[config.mk]
export PLATFORM = asap7
export DESIGN_NAME = uart_rx_fifo
export DESIGN_NICKNAME = d
export VERILOG_FILES = /design/src/rtl/uart_rx_fifo.sv
export SDC_FILE = /design/constraint.sdc
export NUM_CORES = 1
export LEC_CHECK = 0
export ABC_AREA = 1
export BUFFER_PORTS_ARGS = -buffer_cell BUFx2_ASAP7_75t_R
export CORE_AREA = 1 1 16.8 17
export CORNER = TC
export DETAILED_ROUTE_END_ITERATION = 10
export DIE_AREA = 0 0 17.8 18
export GPL_TIMING_DRIVEN = 0
export PLACE_DENSITY = 0.79
export SYNTH_ARGS = -nofsm -noshare
export SYNTH_HDL_FRONTEND = slang
export SYNTH_SLANG_ARGS = --single-unit
[constraint.sdc]
# times in ps, capacitances in fF
create_clock -name clk -period 440 [get_ports clk]
set_input_delay 22 -clock clk [delete_from_list [all_inputs] [get_ports clk]]
set_output_delay 22 -clock clk [all_outputs]
set_load 2 [all_outputs]
[src/rtl/uart_rx_fifo.sv]
// UART receiver (majority-voted samples, parity/stop checks) feeding a first-word-fall-through word FIFO.
// Word visible one cycle after the final stop decision; a full FIFO with no same-cycle pop drops it and sets overrun.

module uart_rx_fifo_buf #(
  parameter int W     = 10,
  parameter int DEPTH = 16
) (
  input  logic                   clk,
  input  logic                   rst,
  input  logic                   wr_vld,
  input  logic [W-1:0]           wr_dat,
  output logic                   wr_rdy,
  output logic                   rd_vld,
  output logic [W-1:0]           rd_dat,
  input  logic                   rd_rdy,
  output logic [$clog2(DEPTH):0] count
);
  localparam int AW = $clog2(DEPTH);
  localparam logic [AW:0] FULL = (AW+1)'(DEPTH);

  logic [W-1:0]  mem [DEPTH];
  logic [AW-1:0] wr_ptr;
  logic [AW-1:0] rd_ptr;
  logic          wr_fire;
  logic          rd_fire;

  assign rd_vld  = (count != '0);
  assign rd_fire = rd_rdy && rd_vld;
  // A pop frees the slot in the same cycle, so a full FIFO still accepts a push alongside a pop.
  assign wr_rdy  = (count != FULL) || rd_fire;
  assign wr_fire = wr_vld && wr_rdy;
  assign rd_dat  = rd_vld ? mem[rd_ptr] : '0;

  always_ff @(posedge clk) begin
    if (wr_fire) mem[wr_ptr] <= wr_dat;
  end

  always_ff @(posedge clk) begin
    if (rst) begin
      wr_ptr <= '0;
      rd_ptr <= '0;
      count  <= '0;
    end else begin
      if (wr_fire) wr_ptr <= wr_ptr + 1'b1;
      if (rd_fire) rd_ptr <= rd_ptr + 1'b1;
      if (wr_fire && !rd_fire)      count <= count + 1'b1;
      else if (rd_fire && !wr_fire) count <= count - 1'b1;
    end
  end
endmodule

module uart_rx_fifo #(
  parameter int CLOCK_FREQ = 25_500_000,
  parameter int BAUD       = 115200,
  parameter int DATA_BITS  = 8,
  parameter int PARITY     = 0,
  parameter int STOP_BITS  = 1,
  parameter int FIFO_DEPTH = 16
) (
  input  logic                        clk,
  input  logic                        rst,
  input  logic                        rxd,
  input  logic                        rd_en,
  output logic                        rd_valid,
  output logic [DATA_BITS-1:0]        rd_data,
  output logic                        rd_frame_err,
  output logic                        rd_parity_err,
  output logic [$clog2(FIFO_DEPTH):0] count,
  output logic                        overrun,
  input  logic                        clr_overrun
);
  localparam int BIT_PERIOD = CLOCK_FREQ / BAUD;
  localparam int CW         = $clog2(BIT_PERIOD);
  localparam int WW         = DATA_BITS + 2;
  localparam logic [CW-1:0] CNT_LAST = CW'(BIT_PERIOD - 1);
  localparam logic [CW-1:0] SMP_A    = CW'(BIT_PERIOD / 2 - 1);
  localparam logic [CW-1:0] SMP_B    = CW'(BIT_PERIOD / 2);
  localparam logic [CW-1:0] SMP_C    = CW'(BIT_PERIOD / 2 + 1);
  localparam logic [3:0]    LAST_DATA = 4'(DATA_BITS - 1);
  localparam logic [3:0]    LAST_STOP = 4'(STOP_BITS - 1);

  typedef enum logic [2:0] {IDLE, START, DATA, PAR, STOP} state_t;

  state_t               state;
  logic                 rx_meta;
  logic                 rxs;
  logic                 rxs_d;
  logic [CW-1:0]        bit_cnt;
  logic [3:0]           bit_idx;
  logic [1:0]           smp;
  logic [DATA_BITS-1:0] shreg;
  logic                 par_err;
  logic                 frm_err;
  logic                 decide;
  logic                 vote;
  logic                 push_vld;
  logic                 push_rdy;
  logic [WW-1:0]        push_dat;
  logic [WW-1:0]        head;

  assign decide   = (bit_cnt == SMP_C);
  assign vote     = (smp[0] & smp[1]) | (smp[0] & rxs) | (smp[1] & rxs);
  // Push straight from the final stop decision so the word lands in the FIFO on that edge.
  assign push_vld = (state == STOP) && decide && (bit_idx == LAST_STOP);
  assign push_dat = {frm_err | ~vote, par_err, shreg};

  always_ff @(posedge clk) begin
    if (rst) begin
      rx_meta <= 1'b1;
      rxs     <= 1'b1;
      rxs_d   <= 1'b1;
      state   <= IDLE;
      bit_cnt <= '0;
      bit_idx <= '0;
      smp     <= '0;
      shreg   <= '0;
      par_err <= 1'b0;
      frm_err <= 1'b0;
    end else begin
      rx_meta <= rxd;
      rxs     <= rx_meta;
      rxs_d   <= rxs;
      bit_cnt <= (bit_cnt == CNT_LAST) ? '0 : bit_cnt + 1'b1;
      if (bit_cnt == SMP_A) smp[0] <= rxs;
      if (bit_cnt == SMP_B) smp[1] <= rxs;
      case (state)
        // Needs a genuine 1->0 edge, so a held-low line yields only one word.
        IDLE: if (rxs_d && !rxs) begin
          state   <= START;
          bit_cnt <= '0;
          bit_idx <= '0;
          par_err <= 1'b0;
          frm_err <= 1'b0;
        end
        START: if (decide) state <= vote ? IDLE : DATA;
        DATA: if (decide) begin
          shreg   <= {vote, shreg[DATA_BITS-1:1]};
          bit_idx <= bit_idx + 1'b1;
          if (bit_idx == LAST_DATA) begin
            bit_idx <= '0;
            state   <= (PARITY != 0) ? PAR : STOP;
          end
        end
        PAR: if (decide) begin
          par_err <= (PARITY == 1) ? ~(^shreg ^ vote) : (^shreg ^ vote);
          state   <= STOP;
        end
        STOP: if (decide) begin
          frm_err <= frm_err | ~vote;
          bit_idx <= bit_idx + 1'b1;
          if (bit_idx == LAST_STOP) state <= IDLE;
        end
        default: state <= IDLE;
      endcase
    end
  end

  always_ff @(posedge clk) begin
    if (rst)                        overrun <= 1'b0;
    else if (push_vld && !push_rdy) overrun <= 1'b1;
    else if (clr_overrun)           overrun <= 1'b0;
  end

  uart_rx_fifo_buf #(.W(WW), .DEPTH(FIFO_DEPTH)) u_buf (
    .clk    (clk),
    .rst    (rst),
    .wr_vld (push_vld),
    .wr_dat (push_dat),
    .wr_rdy (push_rdy),
    .rd_vld (rd_valid),
    .rd_dat (head),
    .rd_rdy (rd_en),
    .count  (count)
  );

  assign rd_data       = head[DATA_BITS-1:0];
  assign rd_parity_err = head[WW-2];
  assign rd_frame_err  = head[WW-1];
endmodule

# Yosys cells after proc, flatten, opt, wreduce, memory -nomap -nowiden
# Memories as Yosys holds them, arrays and structs flattened. A register that Yosys moved wholly into a read port is not among the register bits.
# Cells that the tools add are included.
# word_totals
register_bits	44
ramBits	160
wordCells	105
mem_count	1
# classes
n_addsub	6
eq_ne	17
n_mux	31
bitwise	8
reduce_logical	27
# memory_table
memory	words	width	rd	rd_ports_with_merged_regs	write_ports	line_no	rtl
u_buf.mem	16	10	1	1	1	21	logic [W-1:0] mem [DEPTH];
# ops
operator	n
$eq A8 B7 Y1 const B	3
$mux W4	6
$mux W8	3
$mux W3	7
$pmux W3 S5	1
$add A4 B1 Y4 const B	3
$ne A2 B2 Y1 const B	6
$pmux W4 S3	1
$mux W10	1
$mux W5	2
$add A8 B1 Y8 const B	1
$eq A8 B8 Y1 const B	1
$logic_and A1 B1 Y1	8
$reduce_bool A2 Y1	4
$reduce_xor A8 Y1	1
$mux W1	7
$reduce_and A7 Y1	1
$eq A3 B2 Y1 const B	2
$reduce_and A3 Y1	2
$add A5 B1 Y5 const B	1
$ne A5 B5 Y1 const B	1
$reduce_bool A5 Y1	1
$sub A5 B1 Y5 const B	1
$eq A4 B3 Y1 const B	1
other kinds (16)	24

# Longest topological paths before layout
# Gate-level depths: netlist (run 1).
# logic_depth
word_depth	8
ltp_mapped	12

# Hierarchy
# From an unflattened synthesis (run 1), not the netlist that was laid out.
# hier_totals
hier_cells	1202
hier_area_um2	154.752
# by_module_without_submodules
module	instances	cells_per_inst	area_per_inst_um2	seq_area_each_um2
uart_rx_fifo_buf	1	995	127.998	51.613
uart_rx_fifo	1	207	26.754	9.040

# Least setup slack after synthesis (run 1)
# Ideal clock, no wire load.
# synth_path
path_kind	reg2reg
from	reg bit_cnt[0]
to	reg u_buf.count[3]
t_arrival_ps	356.8
setup_slack_ps	62.5
path_stages_with_launch	13
synth_period_minus_slack_ps	377.5
path_cell_list	DFFHQNx1 > NOR2x2 > NAND2x2 > NOR3x1 > NAND3x1 > NOR2x1 > FAx1 > FAx1 > INVx1 > AO21x1 > OA21x2 > OAI21x1 > NOR2x1
# synth_between
elab_chain_cells	7
word_cells_on_any_way	9
cone_classes	eq/ne: 1; mux: 1; reduce/logical: 7
# synth_rtl
element	line_no	rtl
from (decl)	88	logic [CW-1:0] bit_cnt;
from (signal assigned)	123	bit_cnt <= (bit_cnt == CNT_LAST) ? '0 : bit_cnt + 1'b1;
$eq A8 B7 Y1 (*)	101	assign decide = (bit_cnt == SMP_C);
$logic_and A1 B1 Y1 (*) (2 in a row)	104	assign push_vld = (state == STOP) && decide && (bit_idx == LAST_STOP);
$logic_and A1 B1 Y1 (*)	31	assign wr_fire = wr_vld && wr_rdy;
$logic_not A1 Y1	47	else if (rd_fire && !wr_fire) count <= count - 1'b1;
$logic_and A1 B1 Y1	47	
$reduce_bool A2 Y1 (no source line)	--	
to (signal assigned)	46	if (wr_fire && !rd_fire) count <= count + 1'b1;
to (signal assigned)	47	
to (decl)	16	output logic [$clog2(DEPTH):0] count
# Mark *: on every way between the ends. The rest lies on a longest branch, timed or not.
# A chain may end at the register's enable or synchronous reset.

==> results of run 1 <==
==> routing by layer <==
metal	part of all wire (%)	vias up	global-route usage (%)	wire, um
M7	0	-	0	0
M6	0	0	0	0
M5	1.7	0	1.92	61
M4	13	75	2.77	479
M3	51	739	28.1	1820
M2	34	6154	31.2	1230
M1	-	4250	-	-
==> cell usage in the layout, fill, tap and decap left out, types with 3 or more instances in the layout <==
master / n
BUFx3: 4
OR3x1: 49
AND2x2: 13
BUFx8: 24
AO21x1: 392
BUFx6f: 19
BUFx4: 3
NOR2x1: 29
OAI21x1: 89
OR4x1: 41
AOI21x1: 32
NOR2x2: 6
XOR2x2: 11
AND3x1: 17
NOR3x1: 3
BUFx2: 122
NAND2x2: 50
BUFx4f: 10
NAND3x1: 3
DFFHQNx1: 208
INVx1: 45
OA21x2: 12
INVx2: 6
NAND2x1: 69
==> cells by family (layout without fill, tap and decap cells) <==
logic type      count (synthesis)  in the layout
xor+xnor                       13             13
flops                         208            208
simple gates                  285            285
buf+inv                       159            236
compound gates                528            528
fa+ha+maj                       3              3
==> power groups by stage <==
| stage | logic, mW | registers (mW) | clock network, mW |
|---|---|---|---|
| final | 0.415 | 0.602 | 0.467 |
| after global routing | 0.431 | 0.602 | 0.485 |
| after CTS | 0.414 | 0.603 | 0.466 |
| after detailed placement | 0.412 | 0.620 | 0 |
| after global placement | 0.410 | 0.620 | 0 |
| after floorplan | 0.329 | 0.618 | 0 |
==> worst min path at each step <==
stage / startpoint / endpoint / slack (ps) / depth (start not counted)
final: rst / state[2] / 1 / 5
after global placement: rx_meta / rxs / 46 / 1
after floorplan: rxd / rx_meta / 32 / 1
after global routing: rst / u_buf.count[3] / 2 / 5
after CTS: rst / u_buf.count[3] / 0.4 / 5
after detailed placement: rx_meta / rxs / 47 / 1
==> flip-flops by register name (all words and copies together), names as in the netlist, 2 cells and up, named ones only <==
signal and flops:
u_buf.wr_ptr 4, u_buf.mem 160, u_buf.count 5, bit_idx 4, state 3, bit_cnt 8
u_buf.rd_ptr 4, shreg 8, smp 2
==> cell type report <==
| cell class | count | area (sq um) | area share [%] |
|---|---|---|---|
| clock inverter | 1 | 0.0729 | 0.0437 |
| sequential | 208 | 60.7 | 36.4 |
| tap | 116 | 3.38 | 2.03 |
| timing repair buffer | 31 | 2.26 | 1.36 |
| buffer | 107 | 9.24 | 5.54 |
| clock buffer | 45 | 6.39 | 3.83 |
| inverter | 52 | 2.39 | 1.43 |
| multi-input combinational | 829 | 82.4 | 49.4 |
==> repair_timing <==
item                                    CTS  global route
gates resized for setup                   0             1
hold buffers                             10             0
hold endpoints to repair                 27             0
endpoints found under the setup margin    0            10
==> cells in the mapped netlist, drive strengths merged <==
cell type / count
OR3: 49
OAI21: 89
BUF: 107
INV: 52
NOR3: 3
OR4: 41
OR2: 1
OA21: 12
NAND2: 119
MAJ: 1
AND2: 13
AND4: 2
DFFHQN: 208
NOR2: 35
XNOR2: 2
FA: 2
AO32: 1
XOR2: 11
AO21: 392
AND3: 17
AOI21: 32
NAND3: 5
AOI211: 2
==> worst register-to-register path, stage by stage, from the launching register on <==
cell and delay (ps):
DFFHQNx1 70, NOR2x1 32, NAND2x2 26, NOR3x1 24
NAND3x1 40, NOR2x1 33, FAx1 50, FAx1 38
INVx1 15, AO21x1 17, OA21x2 24, OAI21x1 11
NOR2x1 14
==> through the flow <==
step	worst slack, ps	hold WS [ps]	util (%)	cell area (sq um)
after floorplan	62.5	32.1	-	155
after global routing	5.35	1.90	67.5	167
final	18.4	1.32	67.5	167
after detailed placement	27.3	46.9	64.6	160
after global placement	32.7	46.4	64.6	160
after CTS	9.31	0.410	67.5	167
==> results.sh, run 1 <==
export IMPL_status="finished, final reports clean"
export IMPL_p_seq_share_pct=40.6
export IMPL_crit_path_end="rd_data[3]"
export IMPL_initial_utilization_pct=62.6
export IMPL_dieHeight_um=18
export IMPL_ff2ff_setup_slack_ps=29
export IMPL_critical_path_most_common_cell="AO21x1"
export IMPL_r2r_end="u_buf.count[3]"
export IMPL_tns_ps=0
export IMPL_placement_io_buffers=21
export IMPL_htree_levels=1
export IMPL_cap_violations=0
export IMPL_first_pass_iters=4
export IMPL_ys_types=30
export IMPL_worst_pin_slew_ps=117
export IMPL_cp_slowest_cell="DFFHQNx1"
export IMPL_vias=11200
export IMPL_postSynthAreaPerCell_sq_um=0.129
export IMPL_syn_to_final_growth_pct=7.83
export IMPL_synth_fa_ha_area_share_pct=0.349
export IMPL_yosysWarnings=1
export IMPL_slew_headroom_pct=63.4
export IMPL_layout_drive_gt1_share_pct=22.7
export IMPL_clock_latency_ps=99
export IMPL_die_w_um=17.8
export IMPL_crit_cells=9
export IMPL_arrival_ps=400
export IMPL_synth_area_leader_cell="DFFHQNx1"
export IMPL_path_clk_slew_ps=16
export IMPL_drc=0
export IMPL_grt_use_total_pct=13.2
export IMPL_grt_pass1_wl_um=5350
export IMPL_dpl_hpwl_um=2580
export IMPL_crit_required_ps=418
export IMPL_crit_path_max_incr_delay_ps=50
export IMPL_synth_nets=1203
export IMPL_syn_area_sq_um=155
export IMPL_gp_congestion=0.620
export IMPL_fin_worst_skew_ps=8.02
export IMPL_clock_root_buffer="BUFx4"
export IMPL_end_kind="primary output"
export IMPL_critPathKind="reg2out"
export IMPL_synth_compound_area_share_pct=32.4
export IMPL_fillers=1328
export IMPL_yosysSeqAreaShare_pct=39.2
export IMPL_crit_buf_inv=4
export IMPL_overflow=0
export IMPL_synth_simple_area_share_pct=19.2
export IMPL_path_cells="BUFx2 -> INVx2 -> BUFx2 -> AO21x1 -> AO21x1 -> AO21x1 -> AO21x1 -> AOI21x1 -> BUFx2"
export IMPL_grt_max_degree=13
export IMPL_drt_iter0_markers=271
export IMPL_worst_path_dominant_cell_family="buffers and inverters"
export IMPL_viasPerCell=8.08
export IMPL_grt_pass1_vias=10000
export IMPL_cts_buffers=26
export IMPL_hold_violations=0
export IMPL_n_antenna_cell=0
export IMPL_numClockSinks=208
export IMPL_swShare_pct=31.1
export IMPL_p_per_area_mw_per_mm2=8900
export IMPL_p_leak_nw=170
export IMPL_rsz0062_at_grt="false"
export IMPL_net_switching_power_uw=462
export IMPL_postCtsSetupRepairBufs=0
export IMPL_instances_no_fill=1389
export IMPL_critPathMaxFanout=10
export IMPL_place_inst=1333
export IMPL_synth_comb_area_leader="compound AO/OA/AOI/OAI gates"
export IMPL_p_total_mw=1.48
export IMPL_rr_startpoint="bit_cnt[5]"
export IMPL_period_needed_ps=422
export IMPL_wl_um=3600
export IMPL_synthTopCellsByArea="DFFHQNx1 39%, AO21x1 22%, OAI21x1 6.7%"
export IMPL_fp_row_count=58
export IMPL_drv_slew=0
export IMPL_clockPowerShare_pct=31.4
export IMPL_dieArea_sq_um=320
export IMPL_worstRegToRegCells=12
export IMPL_wire_per_inst_um=2.59
export IMPL_syn_inst=1196
export IMPL_cts_buffer_depth=3
export IMPL_clock_fmax_ghz=2.37
export IMPL_synth_seq_cells=208
export IMPL_nets=1262
export IMPL_fp_coreArea_sq_um=247
export IMPL_min_path_type="in2reg"
export IMPL_synth_xor_area_share_pct=1.35
export IMPL_p_int_mw=1.02
export IMPL_start_kind="flop"
export IMPL_vdd_drop_max_mv=4.47
export IMPL_ant_nets=0
export IMPL_top_level_ports=22
export IMPL_pwr_share_comb_pct=28.0
export IMPL_setup_viol=0
export IMPL_cts_tree="built"
export IMPL_synth_top_area_share_pct=39.2
export IMPL_fin_crit_sh_pct=95.8
Power figures use the tool's default switching activity.
==> run 2: changes to the inputs <==
CORE_AREA = 1 1 16.6 16.8   (was 1 1 16.8 17)
DIE_AREA = 0 0 17.6 17.8   (was 0 0 17.8 18)
PLACE_DENSITY = 0.8   (was 0.79)
clock period = 520 ps   (was 440 ps; I/O delays follow)
==> run 2 against run 1 <==
Core utilization increased by 0.24 points. Sequential share of layout area increased by 0.37 points. Worst hold slack improved by 2.0 ps. Cell count decreased by 0.94%. Via count decreased by 0.55%. Global-route usage increased by 0.51 points. Largest cell class unchanged.
==> results.sh, run 2 (synthesis results as in run 1) <==
export IMPL_htree_levels=1
export IMPL_largest_reg_flops=160
export IMPL_hold_depth=5
export IMPL_post_route_worst_setup_slack_ps=79.8
export IMPL_gp_congestion=0.645
export IMPL_start_kind="flop"
export IMPL_clock_latency_ps=96
export IMPL_arrival_ps=414
export IMPL_critPathMaxFanout=10
export IMPL_fp_coreArea_sq_um=244
export IMPL_fp_row_count=58
export IMPL_layout_commonest_cell="AO21x1"
export IMPL_vias=11200
export IMPL_die_w_um=17.6
export IMPL_status="finished, final reports clean"
export IMPL_instances_no_fill=1376
export IMPL_period_needed_ps=440
export IMPL_fillers=1331
export IMPL_clock_root_buffer="BUFx4"
export IMPL_cts_buffers=25
export IMPL_place_inst=1333
export IMPL_n_antenna_cell=0
export IMPL_top_level_ports=22
export IMPL_drc=0
export IMPL_dieArea_sq_um=313
export IMPL_slew_headroom_pct=63.5
export IMPL_layout_drive_gt1_share_pct=21.8
export IMPL_worstRegToRegCells=12
export IMPL_multiInputGateArea_sq_um=82.4
export IMPL_first_pass_iters=4
export IMPL_wl_um=3600
export IMPL_rsz0062_at_grt="false"
export IMPL_grt_max_degree=12
export IMPL_dpl_hpwl_um=2590
export IMPL_viasPerCell=8.11
export IMPL_reg_top3="u_buf.mem: 160 flops, bit_cnt: 8 flops, shreg: 8 flops"
export IMPL_register_area_sq_um=60.7
export IMPL_path_clk_slew_ps=15
export IMPL_largest_register="u_buf.mem"
export IMPL_ant_nets=0
export IMPL_cap_violations=0
export IMPL_rr_startpoint="bit_cnt[0]"
export IMPL_crit_required_ps=494
export IMPL_grt_pass1_vias=10100
export IMPL_hold_violations=0
export IMPL_p_leak_nw=168
export IMPL_vdd_drop_max_mv=3.22
export IMPL_critPathKind="reg2out"
export IMPL_placement_io_buffers=21
export IMPL_worst_pin_slew_ps=117
export IMPL_drt_iter0_markers=246
export IMPL_postCtsSetupRepairBufs=0
export IMPL_setup_viol=0
export IMPL_fin_crit_sh_pct=84.7
export IMPL_fin_worst_skew_ps=7.53
export IMPL_min_path_type="in2reg"
export IMPL_tns_ps=0
export IMPL_numClockSinks=208
export IMPL_drv_slew=0
export IMPL_grt_pass1_wl_um=5400
export IMPL_cts_buffer_depth=3
export IMPL_nets=1258
export IMPL_dieHeight_um=17.8
export IMPL_end_kind="primary output"
export IMPL_cts_tree="built"
export IMPL_syn_to_final_growth_pct=6.74
export IMPL_place_ws_ps=105
export IMPL_mostFrequentLayoutCells="392 x AO21x1, 208 x DFFHQNx1, 122 x BUFx2"
export IMPL_p_total_mw=1.20
export IMPL_initial_utilization_pct=63.5
export IMPL_overflow=0
export IMPL_wire_per_inst_um=2.61
export IMPL_grt_use_total_pct=13.7
export IMPL_min_from="rst"
export IMPL_p_per_area_mw_per_mm2=7260
export IMPL_clock_fmax_ghz=2.27
-- run 2: cell types whose count changed in the layout (fill, tap and decap cells not counted) --
| cell | change |
|---|---|
| BUFx4f | -9 |
| BUFx10 | -1 |
| BUFx8 | -2 |
| INVx2 | -1 |
| INVx1 | +1 |
| INVx3 | -1 |
-- run 2: power by group --
| part | internal (mW) | total (mW) | switching, mW |
|---|---|---|---|
| registers | 0.495 | 0.509 | 0.0143 |
| logic | 0.148 | 0.354 | 0.206 |
| clock network | 0.175 | 0.336 | 0.161 |
| total | 0.818 | 1.20 | 0.381 |
-- run 2: final cells by class --
| class | instances | area share, % |
|---|---|---|
| well taps | 116 | 2.05 |
| plain buffers | 107 | 5.60 |
| multi-input cells | 829 | 49.9 |
| repair buffers | 28 | 1.24 |
| flip-flops and latches | 208 | 36.7 |
| clock buffers | 36 | 3.03 |
| inverters | 52 | 1.44 |
-- run 2: final timing paths --
path	endpoint	slack, ps
setup / recovery	rd_data[2]	80
hold / removal	bit_cnt[3]	3
setup reg to reg	u_buf.count[3]	103
hold reg to reg	rxs	45
-- run 2: stage by stage --
stage          util (%)  hold WS, ps  area, sq um
6_report           67.8         3.28          165
5_1_grt            67.8        0.263          165
4_1_cts            67.8        0.371          165
3_5_place_dp       65.5         47.6          160
3_3_place_gp       65.5         47.2          160
2_1_floorplan         -         36.1          155
-- run 2: repair_timing --
action | 4_1_cts | 5_1_grt
hold endpoints to repair | 24 | 0
hold buffers | 7 | 0
gates resized for setup | 0 | 0
-- run 2: metal layers --
layer / GRT usage (%) / wire, um / up-vias / share of wire (%)
M5: 2.30 / 77 / 0 / 2.1
M6: 0 / 0 / 0 / 0
M4: 3.05 / 476 / 67 / 13
M3: 29.0 / 1840 / 710 / 51
M1: - / - / 4233 / -
M2: 32.4 / 1200 / 6146 / 33
M7: 0 / 0 / - / 0
-- run 2: critical path, stage by stage, from the launching register on --
cell and delay [ps]:
DFFHQNx1 50, BUFx2 37, INVx1 38, BUFx2 42, AO21x1 29, AO21x1 24
AO21x1 28, AO21x1 26, AOI21x1 12, BUFx2 25
==> run 3: changes to the inputs <==
CORE_AREA = 1 1 17.6 17.8   (was 1 1 16.6 16.8)
DIE_AREA = 0 0 18.6 18.8   (was 0 0 17.6 17.8)
PLACE_DENSITY = 0.75   (was 0.8)
clock period = 360 ps   (was 520 ps; I/O delays follow)
==> run 3 against run 2 <==
The run now ends with negative setup slack unresolved. Routed wire length up 7.6%. Worst hold slack better by 2.9 ps. Clock skew down 1.4 ps. Clock power up 75%. Flip-flop and latch count unchanged. Register-to-register slack worse by 100 ps. Die area up 12%. Count of clock-buffer cells in the layout up 10. Cell count up 3.4%. Sequential power up 44%. Critical path depth down 1. Critical path type unchanged. Largest cell class unchanged.
==> results.sh, run 3 (synthesis results as in run 1) <==
export IMPL_status="complete, but fails checks"
export IMPL_violations="negative setup slack"
export IMPL_htree_levels=1
export IMPL_nets=1289
export IMPL_syn_to_final_growth_pct=11.6
export IMPL_fp_row_count=61
export IMPL_fin_crit_sh_pct=106
export IMPL_ant_nets=0
export IMPL_hold_violations=0
export IMPL_crit_buf_inv=4
export IMPL_overflow=0
export IMPL_clock_root_buffer="BUFx4"
export IMPL_dpl_hpwl_um=2660
export IMPL_cts_buffer_depth=3
export IMPL_dieArea_sq_um=350
export IMPL_worst_path_dominant_cell_family="compound AO/OA/AOI/OAI gates"
export IMPL_layout_commonest_cell="AO21x1"
export IMPL_vias=11500
export IMPL_cap_violations=0
export IMPL_worst_pin_slew_ps=114
export IMPL_n_antenna_cell=0
export IMPL_p_per_area_mw_per_mm2=11200
export IMPL_placement_io_buffers=21
export IMPL_end_kind="primary output"
export IMPL_viasPerCell=8.08
export IMPL_grt_max_degree=13
export IMPL_slew_headroom_pct=64.5
export IMPL_clock_latency_ps=99
export IMPL_wl_um=3870
export IMPL_fillers=1459
export IMPL_layout_drive_gt1_share_pct=24.9
export IMPL_grt_pass1_wl_um=5630
export IMPL_vdd_drop_max_mv=9.79
export IMPL_top_level_ports=22
export IMPL_crit_path_max_incr_delay_ps=55
export IMPL_largest_register="u_buf.mem"
export IMPL_cp_slowest_cell="DFFHQNx1"
export IMPL_crit_required_ps=342
export IMPL_critPathMaxFanout=10
export IMPL_min_path_type="in2reg"
export IMPL_cts_tree="built"
export IMPL_critPathKind="reg2out"
export IMPL_post_route_worst_setup_slack_ps=-21.5
export IMPL_grt_use_total_pct=13.1
export IMPL_p_leak_nw=182
export IMPL_reg_top3="u_buf.mem: 160 flops, bit_cnt: 8 flops, shreg: 8 flops"
export IMPL_arrival_ps=363
export IMPL_start_kind="flop"
export IMPL_mostFrequentLayoutCells="392 x AO21x1, 208 x DFFHQNx1, 93 x BUFx2"
export IMPL_period_needed_ps=381
export IMPL_dieHeight_um=18.8
export IMPL_first_pass_iters=4
export IMPL_setup_viol=10
export IMPL_gp_congestion=0.621
export IMPL_drt_iter0_markers=183
export IMPL_path_clk_slew_ps=16
export IMPL_drv_slew=0
export IMPL_wire_per_inst_um=2.72
export IMPL_drc=0
export IMPL_fin_worst_skew_ps=6.09
export IMPL_die_w_um=18.6
export IMPL_rsz0062_at_grt="true"
export IMPL_utilization_pct=63.4
export IMPL_clock_fmax_ghz=2.62
export IMPL_critical_path_most_common_cell="AO21x1"
export IMPL_path_cells="BUFx6f -> INVx8 -> BUFx2 -> AO21x1 -> AO21x1 -> AO21x1 -> AOI21x1 -> BUFx3"
export IMPL_numClockSinks=208
export IMPL_cts_buffers=27
export IMPL_fp_coreArea_sq_um=272
export IMPL_initial_utilization_pct=56.8
export IMPL_grt_pass1_vias=9898
export IMPL_largest_reg_flops=160
export IMPL_place_ws_ps=-49.7
run 3: stage by stage:
stage	hold WS, ps	cell area (sq um)	TNS, ps	instances	total power [mW]
after CTS	4.07	171	-164	1411	1.90
final	6.18	173	-175	1423	1.93
after floorplan	28.1	155	-38.1	1196	1.16
after global routing	4.97	173	-330	1423	1.97
after global placement	44.5	160	-119	1339	1.26
after detailed placement	44.6	160	-132	1339	1.26
run 3: metal layers:
layer / vias to the layer above / wire (um) / GRT usage, %
M6: 0 / 3 / 0
M3: 818 / 1900 / 27.2
M2: 6292 / 1400 / 31.0
M4: 84 / 465 / 3.04
M5: 2 / 104 / 2.59
M7: - / 0 / 0
M1: 4302 / - / -
run 3: final timing paths:
kind | startpoint | end | slack, ps | cells past startpoint
setup / recovery | flop | rd_data[2] | -21 | 8
hold / removal | rst | bit_cnt[3] | 6 | 6
setup reg to reg | u_buf.count[0] | u_buf.count[4] | 4 | 13
hold reg to reg | rx_meta | rxs | 47 | 1
run 3: what timing repair did:
item,4_1_cts,5_1_grt
resized for setup,69,19
hold endpoints to repair,28,0
setup buffers,10,11
pin swaps,8,17
gates cloned,3,1
hold buffers,11,0
setup endpoints to repair,13,97
run 3: tightest hold or removal path, delay by kind of cell:
family | cells | cell delay [ps]
AND/OR/NAND/NOR | 2 | 27
buffers and inverters | 4 | 73
run 3: final cells by class:
class | count | area, sq um | area share, %
multi-input combinational | 829 | 83.0 | 48.1
sequential | 208 | 60.7 | 35.1
buffer | 107 | 11.1 | 6.41
clock buffer | 46 | 6.55 | 3.79
timing repair buffer | 56 | 5.02 | 2.91
tap | 122 | 3.56 | 2.06
inverter | 52 | 2.51 | 1.45
clock inverter | 2 | 0.190 | 0.110
timing repair inverter | 1 | 0.0875 | 0.0507
run 3: report_power, final:
group	internal, mW	switching, mW
clock network	0.330	0.258
logic	0.282	0.328
registers	0.715	0.0184
